===== src/rtl/tx_arbiter_pkg.sv =====
`default_nettype none
// ============================================================================
// Module   : tx_arbiter_pkg
// Brief    : Shared types and constants for the UART transmit arbiter.
// Revision : 1.0 - initial release
// ============================================================================
package tx_arbiter_pkg;

    // One UART frame on the wire: START + 8 data bits + STOP
    localparam int FRAME_CYCLES = 10;
    localparam int BYTE_WIDTH   = 8;

    typedef enum logic [1:0] {
        ARB_IDLE  = 2'd0,
        ARB_ISSUE = 2'd1,
        ARB_WAIT  = 2'd2
    } arbState_t;

    // Requester index reached by stepping 'offset' places past 'ptr'
    function automatic int unsigned rr_next(input int unsigned ptr,
                                            input int unsigned offset,
                                            input int unsigned n);
        return (ptr + offset) % n;
    endfunction

endpackage
`default_nettype wire


===== src/rtl/tx_arbiter_if.sv =====
`default_nettype none
// ============================================================================
// Module   : tx_arbiter_if
// Brief    : Requester-side and transmitter-side signals of the arbiter.
//            master = arbiter view, slave = surrounding system view.
// Revision : 1.0 - initial release
// ============================================================================
interface tx_arbiter_if #(
    parameter int NUM_REQ = 4
);
    import tx_arbiter_pkg::*;

    localparam int c_ID_W = $clog2(NUM_REQ);

    logic [NUM_REQ-1:0]            reqValid;
    logic [NUM_REQ*BYTE_WIDTH-1:0] reqByte;
    logic [NUM_REQ-1:0]            reqReady;
    logic                          txSend;
    logic [BYTE_WIDTH-1:0]         txByte;
    logic                          txDone;
    logic                          busy;
    logic [c_ID_W-1:0]             activeId;
    logic                          timeoutErr;

    modport master (
        input  reqValid, reqByte, txDone,
        output reqReady, txSend, txByte, busy, activeId, timeoutErr
    );

    modport slave (
        output reqValid, reqByte, txDone,
        input  reqReady, txSend, txByte, busy, activeId, timeoutErr
    );

endinterface
`default_nettype wire


===== src/rtl/tx_arbiter_rr_arbiter.sv =====
`default_nettype none
// ============================================================================
// Module   : rr_arbiter
// Brief    : Combinational round-robin picker. Search begins one place past
//            i_rrPtr and wraps; the first valid requester wins.
// Revision : 1.0 - initial release
// ============================================================================
module rr_arbiter
    import tx_arbiter_pkg::*;
#(
    parameter int NUM_REQ = 4
) (
    input  wire logic [NUM_REQ-1:0]         i_reqValid,
    input  wire logic [$clog2(NUM_REQ)-1:0] i_rrPtr,
    output logic      [NUM_REQ-1:0]         o_grant,
    output logic      [$clog2(NUM_REQ)-1:0] o_grantIdx,
    output logic                            o_anyValid
);

    localparam int c_ID_W = $clog2(NUM_REQ);

    logic              w_found;
    logic [c_ID_W-1:0] w_cand;

    assign o_anyValid = |i_reqValid;

    // Walk the requesters in rotation order, offset 1 .. NUM_REQ from the pointer
    always_comb begin
        o_grant    = '0;
        o_grantIdx = '0;
        w_found    = 1'b0;
        w_cand     = '0;
        for (int k = 1; k <= NUM_REQ; k++) begin
            w_cand = c_ID_W'(rr_next(32'(i_rrPtr), k, NUM_REQ));
            if (!w_found && i_reqValid[w_cand]) begin
                o_grant[w_cand] = 1'b1;
                o_grantIdx      = w_cand;
                w_found         = 1'b1;
            end
        end
    end

endmodule
`default_nettype wire


===== src/rtl/tx_arbiter.sv =====
`default_nettype none
// ============================================================================
// Module   : tx_arbiter
// Brief    : Round-robin scheduler sharing one UART transmitter among
//            NUM_REQ byte producers. Holds the accepted byte for the whole
//            frame and chains frames back-to-back using the transmitter's
//            STOP-cycle done strobe. Watchdog aborts a frame that never ends.
// Revision : 1.0 - initial release
// ============================================================================
module tx_arbiter
    import tx_arbiter_pkg::*;
#(
    parameter int NUM_REQ        = 4,
    parameter int TIMEOUT_CYCLES = 15
) (
    input  wire logic     clk,
    input  wire logic     rst,      // asynchronous, active-low
    tx_arbiter_if.master  bus
);

    localparam int                c_ID_W   = $clog2(NUM_REQ);
    localparam int                c_WD_W   = $clog2(TIMEOUT_CYCLES);
    localparam logic [c_WD_W-1:0] c_WD_MAX = c_WD_W'(TIMEOUT_CYCLES - 1);

    arbState_t               r_state;
    arbState_t               w_nextState;
    logic [c_ID_W-1:0]       r_rrPtr;
    logic [c_ID_W-1:0]       r_activeId;
    logic [BYTE_WIDTH-1:0]   r_txByte;
    logic [c_WD_W-1:0]       r_wdCnt;

    logic [NUM_REQ-1:0]      w_grant;
    logic [c_ID_W-1:0]       w_grantIdx;
    logic                    w_anyValid;
    logic                    w_acceptWin;
    logic                    w_accept;
    logic                    w_wdExpire;
    logic [BYTE_WIDTH-1:0]   w_lane [NUM_REQ];

    logic [NUM_REQ-1:0]      w_reqReady;
    logic                    w_txSend;
    logic                    w_busy;
    logic                    w_timeoutErr;

    // Split the flat byte bus into one lane per requester
    for (genvar gi = 0; gi < NUM_REQ; gi++) begin : g_lane
        assign w_lane[gi] = bus.reqByte[gi*BYTE_WIDTH +: BYTE_WIDTH];
    end

    rr_arbiter #(
        .NUM_REQ    (NUM_REQ)
    ) u_rr_arbiter (
        .i_reqValid (bus.reqValid),
        .i_rrPtr    (r_rrPtr),
        .o_grant    (w_grant),
        .o_grantIdx (w_grantIdx),
        .o_anyValid (w_anyValid)
    );

    // A byte can be taken while idle, or in the STOP cycle of the running
    // frame so the next START follows with no idle bit. Held off in reset
    // so reqReady is quiet while rst is low.
    assign w_acceptWin = rst & ((r_state == ARB_IDLE) ||
                                ((r_state == ARB_WAIT) && bus.txDone));
    assign w_accept    = w_acceptWin & w_anyValid;
    assign w_wdExpire  = (r_state == ARB_WAIT) && !bus.txDone && (r_wdCnt == c_WD_MAX);

    // State register
    always_ff @(posedge clk or negedge rst) begin
        if (!rst) begin
            r_state <= ARB_IDLE;
        end else begin
            r_state <= w_nextState;
        end
    end

    // Next-state logic
    always_comb begin
        w_nextState = r_state;
        case (r_state)
            ARB_IDLE: begin
                if (w_accept) begin
                    w_nextState = ARB_ISSUE;
                end
            end
            ARB_ISSUE: begin
                w_nextState = ARB_WAIT;
            end
            ARB_WAIT: begin
                if (bus.txDone) begin
                    // Chained accept stays in WAIT; otherwise the line goes quiet
                    if (!w_anyValid) begin
                        w_nextState = ARB_IDLE;
                    end
                end else if (w_wdExpire) begin
                    w_nextState = ARB_IDLE;
                end
            end
            default: begin
                w_nextState = ARB_IDLE;
            end
        endcase
    end

    // Outputs decoded from state and handshake inputs
    always_comb begin
        w_reqReady   = w_acceptWin ? w_grant : '0;
        w_txSend     = (r_state == ARB_ISSUE) || ((r_state == ARB_WAIT) && w_accept);
        w_busy       = (r_state == ARB_ISSUE) || (r_state == ARB_WAIT);
        w_timeoutErr = w_wdExpire;
    end

    // Winner bookkeeping and the held byte; only an accept changes them
    always_ff @(posedge clk or negedge rst) begin
        if (!rst) begin
            r_rrPtr    <= c_ID_W'(NUM_REQ - 1);
            r_activeId <= '0;
            r_txByte   <= '0;
        end else if (w_accept) begin
            r_rrPtr    <= w_grantIdx;
            r_activeId <= w_grantIdx;
            r_txByte   <= w_lane[w_grantIdx];
        end
    end

    // Watchdog: counts WAIT cycles since the last frame was issued
    always_ff @(posedge clk or negedge rst) begin
        if (!rst) begin
            r_wdCnt <= '0;
        end else if ((r_state == ARB_WAIT) && !bus.txDone && !w_wdExpire) begin
            r_wdCnt <= r_wdCnt + 1'b1;
        end else begin
            r_wdCnt <= '0;
        end
    end

    assign bus.reqReady   = w_reqReady;
    assign bus.txSend     = w_txSend;
    assign bus.txByte     = r_txByte;
    assign bus.busy       = w_busy;
    assign bus.activeId   = r_activeId;
    assign bus.timeoutErr = w_timeoutErr;

endmodule
`default_nettype wire


===== src/flat_wrapper.sv =====
// flat-port wrapper written by rule: the top's interface ports become plain ports
module tx_arbiter_flat import tx_arbiter_pkg::*;
#(
    parameter int NUM_REQ        = 4,
    parameter int TIMEOUT_CYCLES = 15
)
  (clk, rst, bus_reqValid, bus_reqByte, bus_txDone, bus_reqReady, bus_txSend, bus_txByte, bus_busy, bus_activeId, bus_timeoutErr);
  tx_arbiter_if #(.NUM_REQ(NUM_REQ)) bus_i ();
  input  wire logic clk;
  input  wire logic rst;
  input wire logic [$bits(bus_i.reqValid)-1:0] bus_reqValid;
  input wire logic [$bits(bus_i.reqByte)-1:0] bus_reqByte;
  input wire logic [$bits(bus_i.txDone)-1:0] bus_txDone;
  output wire logic [$bits(bus_i.reqReady)-1:0] bus_reqReady;
  output wire logic [$bits(bus_i.txSend)-1:0] bus_txSend;
  output wire logic [$bits(bus_i.txByte)-1:0] bus_txByte;
  output wire logic [$bits(bus_i.busy)-1:0] bus_busy;
  output wire logic [$bits(bus_i.activeId)-1:0] bus_activeId;
  output wire logic [$bits(bus_i.timeoutErr)-1:0] bus_timeoutErr;
  assign bus_i.reqValid = bus_reqValid;
  assign bus_i.reqByte = bus_reqByte;
  assign bus_i.txDone = bus_txDone;
  assign bus_reqReady = bus_i.reqReady;
  assign bus_txSend = bus_i.txSend;
  assign bus_txByte = bus_i.txByte;
  assign bus_busy = bus_i.busy;
  assign bus_activeId = bus_i.activeId;
  assign bus_timeoutErr = bus_i.timeoutErr;
  tx_arbiter #(.NUM_REQ(NUM_REQ), .TIMEOUT_CYCLES(TIMEOUT_CYCLES)) u_core (.clk(clk), .rst(rst), .bus(bus_i));
endmodule

===== config.mk =====
export PLATFORM = asap7
export DESIGN_NAME = tx_arbiter_flat
export DESIGN_NICKNAME = d
export VERILOG_FILES = /design/src/rtl/tx_arbiter_pkg.sv /design/src/rtl/tx_arbiter_if.sv /design/src/rtl/tx_arbiter_rr_arbiter.sv /design/src/rtl/tx_arbiter.sv /design/src/flat_wrapper.sv
export SDC_FILE = /design/constraint.sdc
export NUM_CORES = 1
export LEC_CHECK = 0
export BUFFER_PORTS_ARGS = -buffer_cell BUFx2_ASAP7_75t_R
export CAP_MARGIN = 20
export CORE_ASPECT_RATIO = 1.75
export CORE_MARGIN = 2.5
export CORE_UTILIZATION = 50
export CORNER = TC
export CTS_BUF_LIST = BUFx16f_ASAP7_75t_R
export CTS_CLUSTER_SIZE = 16
export DETAILED_ROUTE_END_ITERATION = 6
export PLACE_DENSITY = 0.77
export REMOVE_ABC_BUFFERS = 1
export SYNTH_ARGS = -nofsm -noshare
export SYNTH_HDL_FRONTEND = slang
export SYNTH_SLANG_ARGS = --single-unit

===== constraint.sdc =====
# times in ps, capacitances in fF
create_clock -name clk -period 510 [get_ports clk]
set_input_delay 25.5 -clock clk [delete_from_list [all_inputs] [get_ports clk]]
set_output_delay 25.5 -clock clk [all_outputs]
set_load 1 [all_outputs]

## Word level (Yosys, flattened, before mapping)

Index checks and enable logic that the tools add are counted.

| word-level totals | value |
|---|---|
| bits in writable memories | 0 |
| bits of input ports | 39 |
| memories | 0 |
| memory bits (read-only) | 0 |
| word-level logic and storage cells | 91 |
| flip-flop bits (word level) | 18 |
| bits in latches | 0 |
| output and inout bits | 17 |

| cells by class | value |
|---|---|
| mux-type cells | 37 |
| divide/modulo/power cells | 0 |
| shift-type cells | 0 |
| $lt $le $gt $ge | 9 |
| eq/ne operators | 6 |
| add/sub/neg operators | 5 |
| reduce and logical (&&, ||, !) cells | 23 |
| bitwise gates (word level) | 6 |
| multiply operators | 0 |

Operators with widths:

| kind | number |
|---|---|
| $mux W4 | 6 |
| $bmux W8 S2 | 1 |
| $mux W2 | 8 |
| $mux W8 | 2 |
| $logic_and A1 B1 Y1 | 12 |
| $lt A2 B3 Y1 const B | 4 |
| $or A4 B4 Y4 | 3 |
| $mux W1 | 11 |
| $bmux W1 S2 | 4 |
| $demux W1 S2 | 4 |
| $ge A2 B1 Y1 const B | 4 |
| $pmux W2 S3 | 1 |
| $logic_not A1 Y1 | 5 |
| $add A2 B1 Y2 const B | 2 |
| $add A2 B2 Y2 const B | 2 |
| $add A4 B1 Y4 const B | 1 |
| $eq A4 B4 Y1 const B | 1 |
| $reduce_or A4 Y1 | 1 |
| $ge A3 B3 Y1 const B | 1 |
| $logic_or A1 B1 Y1 | 3 |
| $ne A3 B2 Y1 const B | 1 |
| $ne A3 B3 Y1 const B | 1 |
| $not A2 Y3 | 1 |
| $reduce_and A3 Y1 | 1 |
| 5 further kinds | 6 |

## Logic depth before layout (Yosys ltp)

Gate-level depths: netlist of the first run.

| logic depth | value |
|---|---|
| depth in word-level cells | 17 |
| depth in mapped cells | 9 |
| gate-level depth less buffers | 6 |

## Cells and area by module

A second synthesis of the first run with hierarchy kept.

| unflattened totals | value |
|---|---|
| cell total of the unflattened synthesis | 159 |
| area total of the unflattened synthesis | 23.270 sq um |

Modules (own cells, without submodules):

| module | sequential area each (sq um) | area each (sq um) | instances | cells an instance |
|---|---|---|---|---|
| tx_arbiter | 6.823 | 20.062 | 1 | 127 |
| rr_arbiter | 0.000 | 3.208 | 1 | 32 |

## Worst setup path after synthesis of the first run

No wires, ideal clock.

| timing path | value |
|---|---|
| path type | reg2reg |
| start point | register u_core.r_rrPtr[1] |
| end point | register u_core.r_txByte[0] (netlist: u_core.bus.txByte[0]) |
| slack | 212.5 ps |
| library setup time | 28.0 ps |
| required time | 482.0 ps |
| arrival time | 269.5 ps |
| clock period less this slack | 297.5 ps |
| cell stages (with the launch flop) | 10 |
| path buffers | 3 |
| path through | DFFASRHQNx1 > BUFx6f > AND2x4 > AO21x1 > BUFx6f > AO21x2 > BUFx6f > OR3x1 > AO32x1 > OAI21x1 |

| on the way | value |
|---|---|
| longest elaborated chain between the ends | 17 |
| elaborated cells on any way between the ends | 29 |
| those cells by class | 4 x add/sub; 18 x mux; 1 x bitwise; 6 x reduce/logical |

Ends and longest elaborated chain:

| what | line | source |
|---|---|---|
| start, declared | tx_arbiter.sv:27 | `logic [c_ID_W-1:0] r_rrPtr;` |
| start signal, assigned | tx_arbiter.sv:116 | `r_rrPtr <= c_ID_W'(NUM_REQ - 1);` |
| start signal, assigned | tx_arbiter.sv:120 | `r_rrPtr <= w_grantIdx;` |
| $add A2 B1 Y2 | tx_arbiter_pkg.sv:23 | `return (ptr + offset) % n;` |
| $bmux W1 S2 | tx_arbiter_rr_arbiter.sv:35 | `if (!w_found && i_reqValid[w_cand]) begin` |
| $mux W1 (not written as such) | tx_arbiter_rr_arbiter.sv:35 |  |
| $mux W1 | tx_arbiter_rr_arbiter.sv:35 |  |
| $logic_not A1 Y1 | tx_arbiter_rr_arbiter.sv:35 |  |
| $logic_and A1 B1 Y1 | tx_arbiter_rr_arbiter.sv:35 |  |
| $mux W1 | tx_arbiter_rr_arbiter.sv:35 |  |
| $logic_not A1 Y1 | tx_arbiter_rr_arbiter.sv:35 |  |
| $logic_and A1 B1 Y1 | tx_arbiter_rr_arbiter.sv:35 |  |
| $mux W1 | tx_arbiter_rr_arbiter.sv:35 |  |
| $logic_not A1 Y1 | tx_arbiter_rr_arbiter.sv:35 |  |
| $logic_and A1 B1 Y1 | tx_arbiter_rr_arbiter.sv:35 |  |
| $mux W2 (*) | tx_arbiter_rr_arbiter.sv:35 |  |
| $not A2 Y3 (not written as such) (*) | tx_arbiter.sv:122 | `r_txByte <= w_lane[w_grantIdx];` |
| $bmux W8 S2 (*) | tx_arbiter.sv:122 |  |
| $mux W8 (not written as such) (*) (2 in series) | tx_arbiter.sv:122 |  |
| end signal, assigned | tx_arbiter.sv:122 |  |
| end, declared | tx_arbiter.sv:29 | `logic [BYTE_WIDTH-1:0] r_txByte;` |

Every way passes the cells marked *; elsewhere a longest branch is shown, timed or not. The select of a mux whose other input is x is not followed.
A chain may end at the register's enable or synchronous reset.

## Worst setup path after layout of the first run

Same ends and word-level chain as after synthesis.

==> results of run 1 <==
## worst max-delay path: cells and delay by family, from the launching register on
family	cells	cell delay [ps]
AOI/OAI and AO/OA	4	155
DFF	1	99
and+or+nand+nor	2	76
## sequential cells by signal, summed over array words and instances, names as in the netlist
| register | count |
|---|---|
| u_core.bus.txByte | 8 |
| u_core.r_wdCnt | 4 |
| u_core.bus.activeId | 2 |
| u_core.r_rrPtr | 2 |
| u_core.r_state | 2 |
## final cells by class
cell class | count | share of cell area [%]
multi-input cells | 125 | 45.6
flip-flops and latches | 18 | 23.2
repair buffers | 56 | 14.3
well taps | 64 | 6.34
inverters | 29 | 4.41
clock buffers | 3 | 3.27
tie cells | 18 | 2.67
clock inverters | 1 | 0.198
## report_power, final
group	internal, uW	total, uW	switching (uW)
Sequential	61.9	83.2	21.3
Combinational	83.6	160	76.4
Clock	41.2	58.0	16.8
## final timing paths
kind	endpoint	slack (ps)	cells after the start	start
worst min register to register	u_core.bus.activeId[1]	57	1	u_core.bus.activeId[1]
max in group asynchronous	u_core.r_rrPtr[0]	462	1	rst
worst max-delay path	u_core.bus.txByte[0]	153	6	u_core.r_rrPtr[1]
min in group clk	u_core.r_wdCnt[3]	23	3	bus_txDone
worst max register to register	u_core.bus.txByte[0]	153	6	u_core.r_rrPtr[1]
worst min-delay path	u_core.r_wdCnt[0]	-0.9	1	rst
## cell usage in the layout (no fill, tap or decap), drive strengths merged
master	count
INV	30
AOI21	5
AND4	2
NOR2	2
BUF	59
AND3	6
NAND3	1
AO32	5
TIEHI	18
AND2	7
OR4	3
DFFASRHQN	18
OA21	9
AO211	5
AO21	26
OAI21	21
OR3	15
OAI22	1
XOR2	2
OA211	11
NAND2	4
## metal layers
metal / vias up / global-route usage (%) / part of all wire, %
M6: 0 / 0 / 0
M2: 979 / 8.13 / 29
M3: 116 / 9.79 / 49
M5: 0 / 2.63 / 6.6
M4: 27 / 3.36 / 15
M1: 766 / - / -
M7: - / 0 / 0
## cells by family (layout without fill, tap and decap cells)
logic type	after synthesis	count (layout)
other	1	18
xor gates and xnor gates	2	2
DFF	18	18
AOI/OAI and AO/OA	83	83
buffers and inverters	43	89
and+or+nand+nor	40	40
## through the flow
step	setup slack (ps)	hold slack, ps
after floorplan	171	-1.17
after CTS	154	0.488
after global routing	142	2.33
after global placement	154	40.5
after detailed placement	154	39.8
final	153	-0.864
==> key figures, run 1 <==
Critical path
  – Worst-path fanout max: 22
  – CP max-delay cell: DFFASRHQNx1
  – Worst Path Required: between 500 and 600 ps
  – Crit. End Element: flip-flop
  – Kind of critical path: reg2reg
  – Arr. time, crit path: between 300 and 400 ps
  – Critical Path Source Type: flip-flop
  – Critical path's largest stage delay: 99 ps
  – Worst path cell trace: AND2x4 -> AO21x1 -> AO21x2 -> OR3x1 -> AO32x1 -> OAI21x1

Clock tree
  – Clock-pin slew on the worst setup and hold paths: roughly 9.6 ps
  – Clock buffer count from CTS: 3
  – # resized after CTS: 0
  – CTS tree: built
  – CTS max path bufs: 2
  – Clk sinks: 18
  – Hold_buf cts: 0
  – Worst-skew pair later-pin latency: between 30 and 40 ps
  – Clk root buf: BUFx16f
  – CTS H-tree lvls: 1
  – Post-CTS setup buffer count: 0

Timing
  – Final setup vio count: 0
  – Min Tclk post-route: 357 ps
  – F_max: 2800 MHz
  – Sum of negative setup slack: 0 ps
  – Setup Skew: roughly 1.1 ps
  – Final period utilization: 70.0%
  – Final hold viol count: 5
  – Final Slew Violations: 0
  – Slew headroom: between 50% and 60%
  – Worst Tran Pin Value: ~140 ps
  – RSZ-0062 raised after global routing: false
  – Final Hold Slack: -0.864 ps

Cells and area
  – Register Area: 6.82 um^2
  – Area of the multi-input gates: about 13 um^2
  – Area Overhead vs Synth: 28.9%
  – Final core utilization: between 60 and 70%
  – Final Cell Area: slightly below 30 um^2
  – Fill cells: about 270
  – Share of cells above drive strength 1: 38.4%
  – Non-Filler Instances: 314
  – # nets final: 290
  – Antenna Cells: 0

Floorplan
  – I/O Pins: 56
  – Initial Util: between 50% and 60%
  – Core Area: roughly 43 um^2
  – Chip height: about 14 um
  – Rows: 32
  – Total die area: 141 um^2
  – Die width: a little over 10 um

Detailed routing
  – Total Wirelength: around 550 um
  – DRT antenna net count: 0
  – WL per Instance: ~1.7 um
  – M3 wire len: approximately 270 um
  – M4 WL post-DR: about 83 um
  – Drt initial violations: 75
  – Pre-antenna DRT Iters: 3
  – DRC errors left: 0
  – DR vias: roughly 1.9k
  – Wl on M2: about 160 um
  – Via density: approximately 6

Synthesis
  – Post-synth top cells: INVx1, AO21x1, OAI21x1
  – Adder-Cell Fraction of Synth Area: 0%
  – Simple-gate share of the synthesized area: between 15 and 20%
  – Dominant cell type by area after synthesis: DFFASRHQNx1
  – Largest family of logic cells by synthesized area: compound AO/OA/AOI/OAI gates
  – Synthesized flop and latch total: 18
  – Mapped Cells: 187
  – Area contributors post-synth: DFFASRHQNx1, OAI21x1, AO21x1
  – Sequential-to-total area share from yosys stat: between 20% and 30%
  – Compound-Gate Fraction of Synth Area: between 40% and 50%
  – Asr flop ratio synth: between 90% and 100%
  – Xor/xnor share of the synthesized area: approximately 1.4%
  – Yosys warnings: 1
  – Netlist Area Pre-Place: about 23 um^2
  – Synth unique cells: 25
  – Area share of the largest cell type after synthesis: between 20% and 30%
  – Ys flop type: DFFASRHQNx1
  – Syn Area/Cell: around 0.12 um^2
  – Most instantiated library cell after synthesis: INVx1

Global routing
  – Remaining Overflow, GRT: 0
  – Largest net degree at the start of global routing: 23
  – GRT Util Overall: 4.88%
  – First-pass GRT wire length: about 900 um
  – Vias in the first global route: 1,859

Placement
  – Dpl cells: 310
  – IO buf count: 55
  – Routability cong.: between 0.5 and 0.6
  – Placed wire-length estimate: between 400 and 500 um
  – Placed inst area: roughly 28 um^2

Pwr
  – Leak: slightly above 0.02 uW
  – Pwr Density: between 10,000 and 15,000 mW/mm^2
  – Total chip power: 301 uW
  – Max VDD drop: between 4 and 5 mV

Min path
  – Hold Path Class: in2async

Run status
  – Outcome: finished, violations left
  – Violated checks: hold timing

Run
  – Max-cap violations: 0
No activity file was read; power rests on OpenSTA's default activity.
==> run 2: changes to the inputs <==
--- a/config.mk
+++ b/config.mk
@@ -5,16 +5,17 @@
 export SDC_FILE = /design/constraint.sdc
 export NUM_CORES = 1
 export LEC_CHECK = 0
+export ABC_AREA = 1
 export BUFFER_PORTS_ARGS = -buffer_cell BUFx2_ASAP7_75t_R
 export CAP_MARGIN = 20
 export CORE_ASPECT_RATIO = 1.75
 export CORE_MARGIN = 2.5
-export CORE_UTILIZATION = 50
+export CORE_UTILIZATION = 49
 export CORNER = TC
 export CTS_BUF_LIST = BUFx16f_ASAP7_75t_R
 export CTS_CLUSTER_SIZE = 16
 export DETAILED_ROUTE_END_ITERATION = 6
-export PLACE_DENSITY = 0.77
+export PLACE_DENSITY = 0.76
 export REMOVE_ABC_BUFFERS = 1
 export SYNTH_ARGS = -nofsm -noshare
 export SYNTH_HDL_FRONTEND = slang
==> constraint.sdc (replaced) <==
# times in ps, capacitances in fF
create_clock -name clk -period 290 [get_ports clk]
set_input_delay 14.5 -clock clk [delete_from_list [all_inputs] [get_ports clk]]
set_output_delay 14.5 -clock clk [all_outputs]
set_load 1 [all_outputs]
==> run 2 against run 1 <==
The run ends with setup timing unresolved. Setup slack got worse by 210 ps. Clock skew barely moved. Synthesized cell count is 23% higher. Global-route usage up 0.60 points. Final cell count rose by 33%. Critical endpoint unchanged. Largest cell class unchanged.
==> key figures, run 2 <==
Global routing
  – Largest net degree at the start of global routing: 20 (-13%)
  – Vias in the first global route: 2,410 (+30%)
  – Remaining Overflow, GRT: 0 (unchanged)
  – GRT Util Overall: 5.48% (+0.60 points)
  – First-pass GRT wire length: 1130 um (+25%)

Clock tree
  – Clk root buf: BUFx16f
  – Clock-pin slew on the worst setup and hold paths: 10 ps (about the same)
  – Clk sinks: 18 (unchanged)
  – Worst-skew pair later-pin latency: 36 ps (about the same)
  – Clock buffer count from CTS: 3 (unchanged)
  – CTS H-tree lvls: 1 (unchanged)
  – CTS max path bufs: 2 (unchanged)
  – CTS tree: built

Cells and area
  – # nets final: 386 (+33%)
  – Fill cells: 278 (+4.1%)
  – Area Overhead vs Synth: 44.1%
  – Antenna Cells: 0 (unchanged)
  – Share of cells above drive strength 1: 44.8% (+6.4 points)
  – Commonest cells after routing, fill and taps aside: BUFx2, INVx1, BUFx3
  – Max reg flops: 8 (unchanged)
  – Final core utilization: 73.1% (+5.3 points)
  – Commonest non-fill, non-tap cell in the layout: BUFx2

Floorplan
  – Core Area: 54.6 um^2 (+26%)
  – Rows: 36 (+13%)
  – Die width: 10.7 um (+5.7%)
  – Total die area: 160 um^2 (+13%)
  – I/O Pins: 56 (unchanged)
  – Initial Util: 50.7% (-1.9 points)
  – Chip height: 14.9 um (+7.2%)

Detailed routing
  – Total Wirelength: 735 um (+34%)
  – Drt initial violations: 18 (-76%)
  – WL per Instance: 1.76 um (+0.57%)
  – Via density: 5.57 (-7.4%)
  – DRT antenna net count: 0 (unchanged)
  – DRC errors left: 0 (unchanged)
  – Pre-antenna DRT Iters: 2 (-1)
  – DR vias: 2,327 (+23%)

Critical path
  – Critical path's largest stage delay: 65 ps (-34 ps)
  – Critical Path Source Type: flip-flop
  – Worst Setup SP: u_core.r_rrPtr[0]
  – Worst-case reg-to-reg path depth: 14 (+8)
  – Crit path max-delay family: simple AND/OR/NAND/NOR gates
  – Buf/Inv on CP: 5 (+5)
  – CP max-delay cell: DFFASRHQNx1
  – Worst-path fanout max: 7 (-68%)
  – Crit path top cell by count: BUFx6f
  – Crit. End Element: flip-flop
  – Worst path depth: 14 (+8)
  – Kind of critical path: reg2reg
  – Worst path cell trace: BUFx6f -> BUFx6f -> INVx5 -> NAND2x2 -> AOI21x1 -> NOR2x2 -> INVx2 -> NOR2x2 -> BUFx6f -> AOI21x1 -> NAND2x2 -> AND2x4 -> NAND3x1 -> NAND2x1
  – Critical R2R Launch: u_core.r_rrPtr[0]
  – Worst reg2reg path endpoint: u_core.bus.txByte[0]
  – Worst Path Required: 308 ps (-216 ps)
  – CP endpoint: u_core.bus.txByte[0]
  – Arr. time, crit path: 369 ps (-2 ps)
  – R2R setup slack: -61 ps (-214 ps)

Timing
  – Final setup vio count: 16 (+16)
  – Slew headroom: 80.6% (+24 points)
  – Final period utilization: 121% (+51 points)
  – F_max: 2850 MHz (+1.7%)
  – Worst Tran Pin Value: 62.2 ps (-75.8 ps)
  – RSZ-0062 raised after global routing: true
  – Final Slew Violations: 0 (unchanged)
  – Min Tclk post-route: 351 ps (-6.04 ps)
  – Worst Setup Slack, final: -61.0 ps (-214 ps)
  – Setup Skew: 1.08 ps (-0.0395 ps)
  – Final hold viol count: 0 (-5)

Synthesis
  – Sequential-to-total area share from yosys stat: 24.6% (-5.2 points)
  – Area share of the largest cell type after synthesis: 24.6% (-5.2 points)
  – Yosys warnings: 1 (unchanged)
  – Synthesized flop and latch total: 18 (unchanged)
  – Area contributors post-synth: DFFASRHQNx1, AOI21x1, NOR2x1
  – Netlist Area Pre-Place: 27.7 um^2 (+21%)
  – Asr flop ratio synth: 100% (unchanged)
  – Post-synth top cells: INVx1, AOI21x1, NOR2x1
  – Dominant cell type by area after synthesis: DFFASRHQNx1
  – Ys flop type: DFFASRHQNx1
  – Mapped Cells: 230 (+23%)
  – Synth unique cells: 33 (+32%)
  – Syn Area/Cell: 0.120 um^2 (-1.4%)
  – Most instantiated library cell after synthesis: INVx1

Placement
  – IO buf count: 55 (unchanged)
  – DP Worst Slack: -55.9 ps (-210 ps)
  – Placed wire-length estimate: 603 um (+28%)
  – Routability cong.: 0.517 (-1.8%)

Min path
  – Hold Path Class: in2reg
  – Min-delay src: bus_txDone

Run status
  – Violated checks: setup timing
  – Outcome: finished, violations left

Run
  – Max-cap violations: 0 (unchanged)
-- run 2: area by class of cell --
class / count / area (um^2) / area share [%]
Multi-Input combinational cell: 164 / 18.4 / 46.1
Timing Repair Buffer: 103 / 8.97 / 22.5
Sequential cell: 18 / 6.82 / 17.1
Tie cell: 18 / 0.787 / 1.97
Tap cell: 72 / 2.10 / 5.26
Clock inverter: 1 / 0.0583 / 0.146
Inverter: 39 / 1.81 / 4.53
Clock buffer: 3 / 0.962 / 2.41
-- run 2: metrics by stage --
| step | cell area (um^2) | TNS, ps | instances | hold slack, ps |
|---|---|---|---|---|
| finish | 39.9 | -876 | 418 | 11.7 |
| global placement | 36.5 | -615 | 400 | 37.9 |
| floorplan | 27.1 | -2144 | 239 | -12.2 |
| CTS | 39.5 | -874 | 415 | 9.21 |
| global route | 39.9 | -1052 | 418 | 11.2 |
| detailed placement | 36.5 | -684 | 400 | 37.3 |
-- run 2: timing repair --
item	4_1_cts	5_1_grt
setup buffers	9	2
gates resized for setup	15	4
hold buffers	1	0
pin swaps	18	12
endpoints found under the setup margin	17	16
gates cloned	1	1
endpoints found under the hold margin	4	0
-- run 2: worst min-delay path by stage --
| stage | cells past startpoint | slack, ps | to |
|---|---|---|---|
| 4_1_cts | 3 | 9 | u_core.r_wdCnt[0] |
| 6_report | 3 | 12 | u_core.r_wdCnt[0] |
| 5_1_grt | 3 | 11 | u_core.r_wdCnt[0] |
| 3_5_place_dp | 2 | 37 | u_core.r_state[1] |
| 3_3_place_gp | 2 | 38 | u_core.r_wdCnt[3] |
| 2_1_floorplan | 0 | -12 | u_core.r_rrPtr[0] |
-- run 2: layer usage --
| layer | GRT usage (%) | routed length (um) | up-vias |
|---|---|---|---|
| M1 | - | - | 950 |
| M2 | 8.78 | 211 | 1235 |
| M3 | 12.7 | 410 | 112 |
| M4 | 2.76 | 79 | 30 |
| M5 | 1.94 | 33 | 0 |
| M6 | 0 | 0 | 0 |
| M7 | 0 | 0 | - |
-- run 2: worst min-delay path: stages --
cell	delay (ps)
BUFx2	17
OR3x1	19
NOR2x1	10
-- run 2: logic make-up (layout without fill, tap and decap cells) --
kind of cell	after synthesis	count (layout)	synth area share, %
AND/OR/NAND/NOR	99	99	37.4
buffers and inverters	47	146	11.2
flip-flops	18	18	24.6
XOR/XNOR	2	2	1.16
other	1	18	0.158
AO/OA/AOI/OAI	63	63	25.5
Power of run 2 is not shown: default switching activity piles up to over one toggle a cycle in this logic, so the estimate is an artifact.
==> run 3: changes to the inputs <==
--- a/config.mk
+++ b/config.mk
@@ -8,14 +8,15 @@
 export ABC_AREA = 1
 export BUFFER_PORTS_ARGS = -buffer_cell BUFx2_ASAP7_75t_R
 export CAP_MARGIN = 20
+export CELL_PAD_IN_SITES_DETAIL_PLACEMENT = 0
+export CELL_PAD_IN_SITES_GLOBAL_PLACEMENT = 1
 export CORE_ASPECT_RATIO = 1.75
 export CORE_MARGIN = 2.5
-export CORE_UTILIZATION = 49
+export CORE_UTILIZATION = 45
 export CORNER = TC
 export CTS_BUF_LIST = BUFx16f_ASAP7_75t_R
-export CTS_CLUSTER_SIZE = 16
 export DETAILED_ROUTE_END_ITERATION = 6
-export PLACE_DENSITY = 0.76
+export PLACE_DENSITY = 0.86
 export REMOVE_ABC_BUFFERS = 1
 export SYNTH_ARGS = -nofsm -noshare
 export SYNTH_HDL_FRONTEND = slang
==> constraint.sdc (replaced) <==
# times in ps, capacitances in fF
create_clock -name clk -period 421 [get_ports clk]
set_input_delay 21.05 -clock clk [delete_from_list [all_inputs] [get_ports clk]]
set_output_delay 21.05 -clock clk [all_outputs]
set_load 1 [all_outputs]
==> run 3 against run 2 <==
The run now ends clean. Final area decreased by 13%. Clock skew increased by 0.24 ps. Register-to-register slack improved by 100 ps. Critical endpoint is now bus_reqReady[2].
==> key figures, run 3 (synthesized netlist as in run 2, its figures left out) <==
Run status
  – Outcome: complete, no violations

Critical path
  – Worst-path fanout max: 16 (+9)
  – Crit. End Element: output port
  – Critical Path Source Type: flip-flop
  – Arr. time, crit path: 359 ps (-10 ps)
  – CP max-delay cell: DFFASRHQNx1
  – R2R setup slack: 41 ps (+102 ps)
  – Crit path max-delay family: simple AND/OR/NAND/NOR gates
  – Worst Path Required: 400 ps (+92 ps)
  – Buf/Inv on CP: 3 (-2)
  – Kind of critical path: reg2out
  – Critical path's largest stage delay: 53 ps (-12 ps)
  – Crit path top cell by count: NOR2x1
  – Worst path cell trace: BUFx3 -> AND2x2 -> NOR2x1 -> NOR2x1 -> NOR2x2 -> AND3x1 -> INVx1 -> OR3x1 -> AOI21x1 -> BUFx2

Detailed routing
  – WL per Instance: 1.67 um (-4.9%)
  – Pre-antenna DRT Iters: 2 (unchanged)
  – DRC errors left: 0 (unchanged)
  – DRT antenna net count: 0 (unchanged)
  – Drt initial violations: 28 (+10)
  – Via density: 5.66 (+1.6%)
  – Total Wirelength: 627 um (-15%)
  – DR vias: 2,122 (-8.8%)

Timing
  – Min Tclk post-route: 380 ps
  – F_max: 2630 MHz
  – Worst Tran Pin Value: 109 ps (+47.2 ps)
  – Final Slew Violations: 0 (unchanged)
  – Sum of negative setup slack: 0 ps (+876 ps)
  – Final setup vio count: 0 (-16)
  – Final hold viol count: 0 (unchanged)
  – Final period utilization: 90.3%
  – RSZ-0062 raised after global routing: false
  – Slew headroom: 65.8% (-15 points)
  – Setup Skew: 1.32 ps (+0.237 ps)
  – Final Hold Slack: 9.91 ps (-1.81 ps)

Clock tree
  – Worst-skew pair later-pin latency: 36 ps (about the same)
  – Clk sinks: 18 (unchanged)
  – CTS H-tree lvls: 1 (unchanged)
  – CTS max path bufs: 2 (unchanged)
  – CTS tree: built
  – Clock-pin slew on the worst setup and hold paths: 10 ps (about the same)
  – Clk root buf: BUFx16f
  – # resized after CTS: 0 (-15)
  – Clock buffer count from CTS: 3 (unchanged)

Floorplan
  – Die width: 10.9 um (+2.3%)
  – Initial Util: 47.1% (-3.6 points)
  – Rows: 37 (+2.8%)
  – Chip height: 15.4 um (+2.9%)
  – I/O Pins: 56 (unchanged)
  – Core Area: 58.8 um^2 (+7.7%)
  – Total die area: 168 um^2 (+5.3%)

Global routing
  – Remaining Overflow, GRT: 0 (unchanged)
  – Vias in the first global route: 2,071 (-14%)
  – First-pass GRT wire length: 986 um (-13%)
  – Largest net degree at the start of global routing: 20 (unchanged)
  – GRT Util Overall: 4.53% (-0.95 points)

Pwr
  – Total chip power: between 600 and 700 uW
  – Max VDD drop: roughly 10 mV
  – Leak: around 0.023 uW
  – Pwr Density: ~19,000 mW/mm^2

Cells and area
  – Commonest non-fill, non-tap cell in the layout: BUFx2
  – Max reg flops: 8 (unchanged)
  – Commonest cells after routing, fill and taps aside: BUFx2, INVx1, AOI21x1
  – Antenna Cells: 0 (unchanged)
  – # nets final: 341 (-12%)
  – Area Overhead vs Synth: 24.8%
  – Share of cells above drive strength 1: 33.9% (-11 points)

Run
  – Max-cap violations: 0 (unchanged)

Min path
  – Hold Path Class: in2async

Placement
  – Placed wire-length estimate: 549 um (-9.0%)
  – IO buf count: 55 (unchanged)
  – Routability cong.: 0.502 (-2.9%)
==> run 3: cell count changes in the layout (fill, tap and decap cells not counted), sizes merged <==
cell and change:
BUF -45
==> run 3: final timing paths <==
check	startpoint	to	depth (start not counted)
min in group clk	bus_txDone	u_core.r_wdCnt[0]	3
setup reg to reg	u_core.r_rrPtr[0]	u_core.bus.txByte[4]	11
hold reg to reg	u_core.r_wdCnt[3]	u_core.r_wdCnt[3]	1
hold / removal	rst	u_core.r_wdCnt[3]	2
setup / recovery	u_core.r_rrPtr[0]	bus_reqReady[2]	10
max in group asynchronous	rst	u_core.r_rrPtr[0]	2
==> run 3: final cells by class <==
class / instances / area [um^2]
clock buffers: 3 / 0.962
flip-flops and latches: 18 / 6.82
repair buffers: 58 / 4.26
inverters: 39 / 1.79
multi-input cells: 164 / 17.7
fillers: 359 / 24.2
tie cells: 18 / 0.787
well taps: 74 / 2.16
clock inverters: 1 / 0.0583
==> run 3: power by group <==
part / internal (uW) / switching, uW
registers: 77.9 / 15.7
logic: 184 / 314
clock network: 49.9 / 20.5
==> run 3: per-stage QoR <==
stage	cell area [um^2]	std cells	util (%)	worst slack [ps]
finish	34.6	375	58.8	40.8
global route	34.6	375	58.8	30.4
CTS	34.6	375	58.8	42.9
detailed placement	33.5	370	57.0	45.0
global placement	33.5	370	57.0	46.6
floorplan	27.1	239	-	-56.8
==> run 3: what timing repair did <==
item                                   in CTS  in global routing
endpoints found under the hold margin      16                  0
hold buffers                                1                  0
setup buffers                               0                  0
==> run 3: per-layer routing <==
metal	wire, um	part of all wire, %	track usage, %
M4	69	11	2.33
M3	296	47	9.31
M7	0	0	0
M5	60	9.6	2.73
M2	202	32	7.79
M6	0	0	0
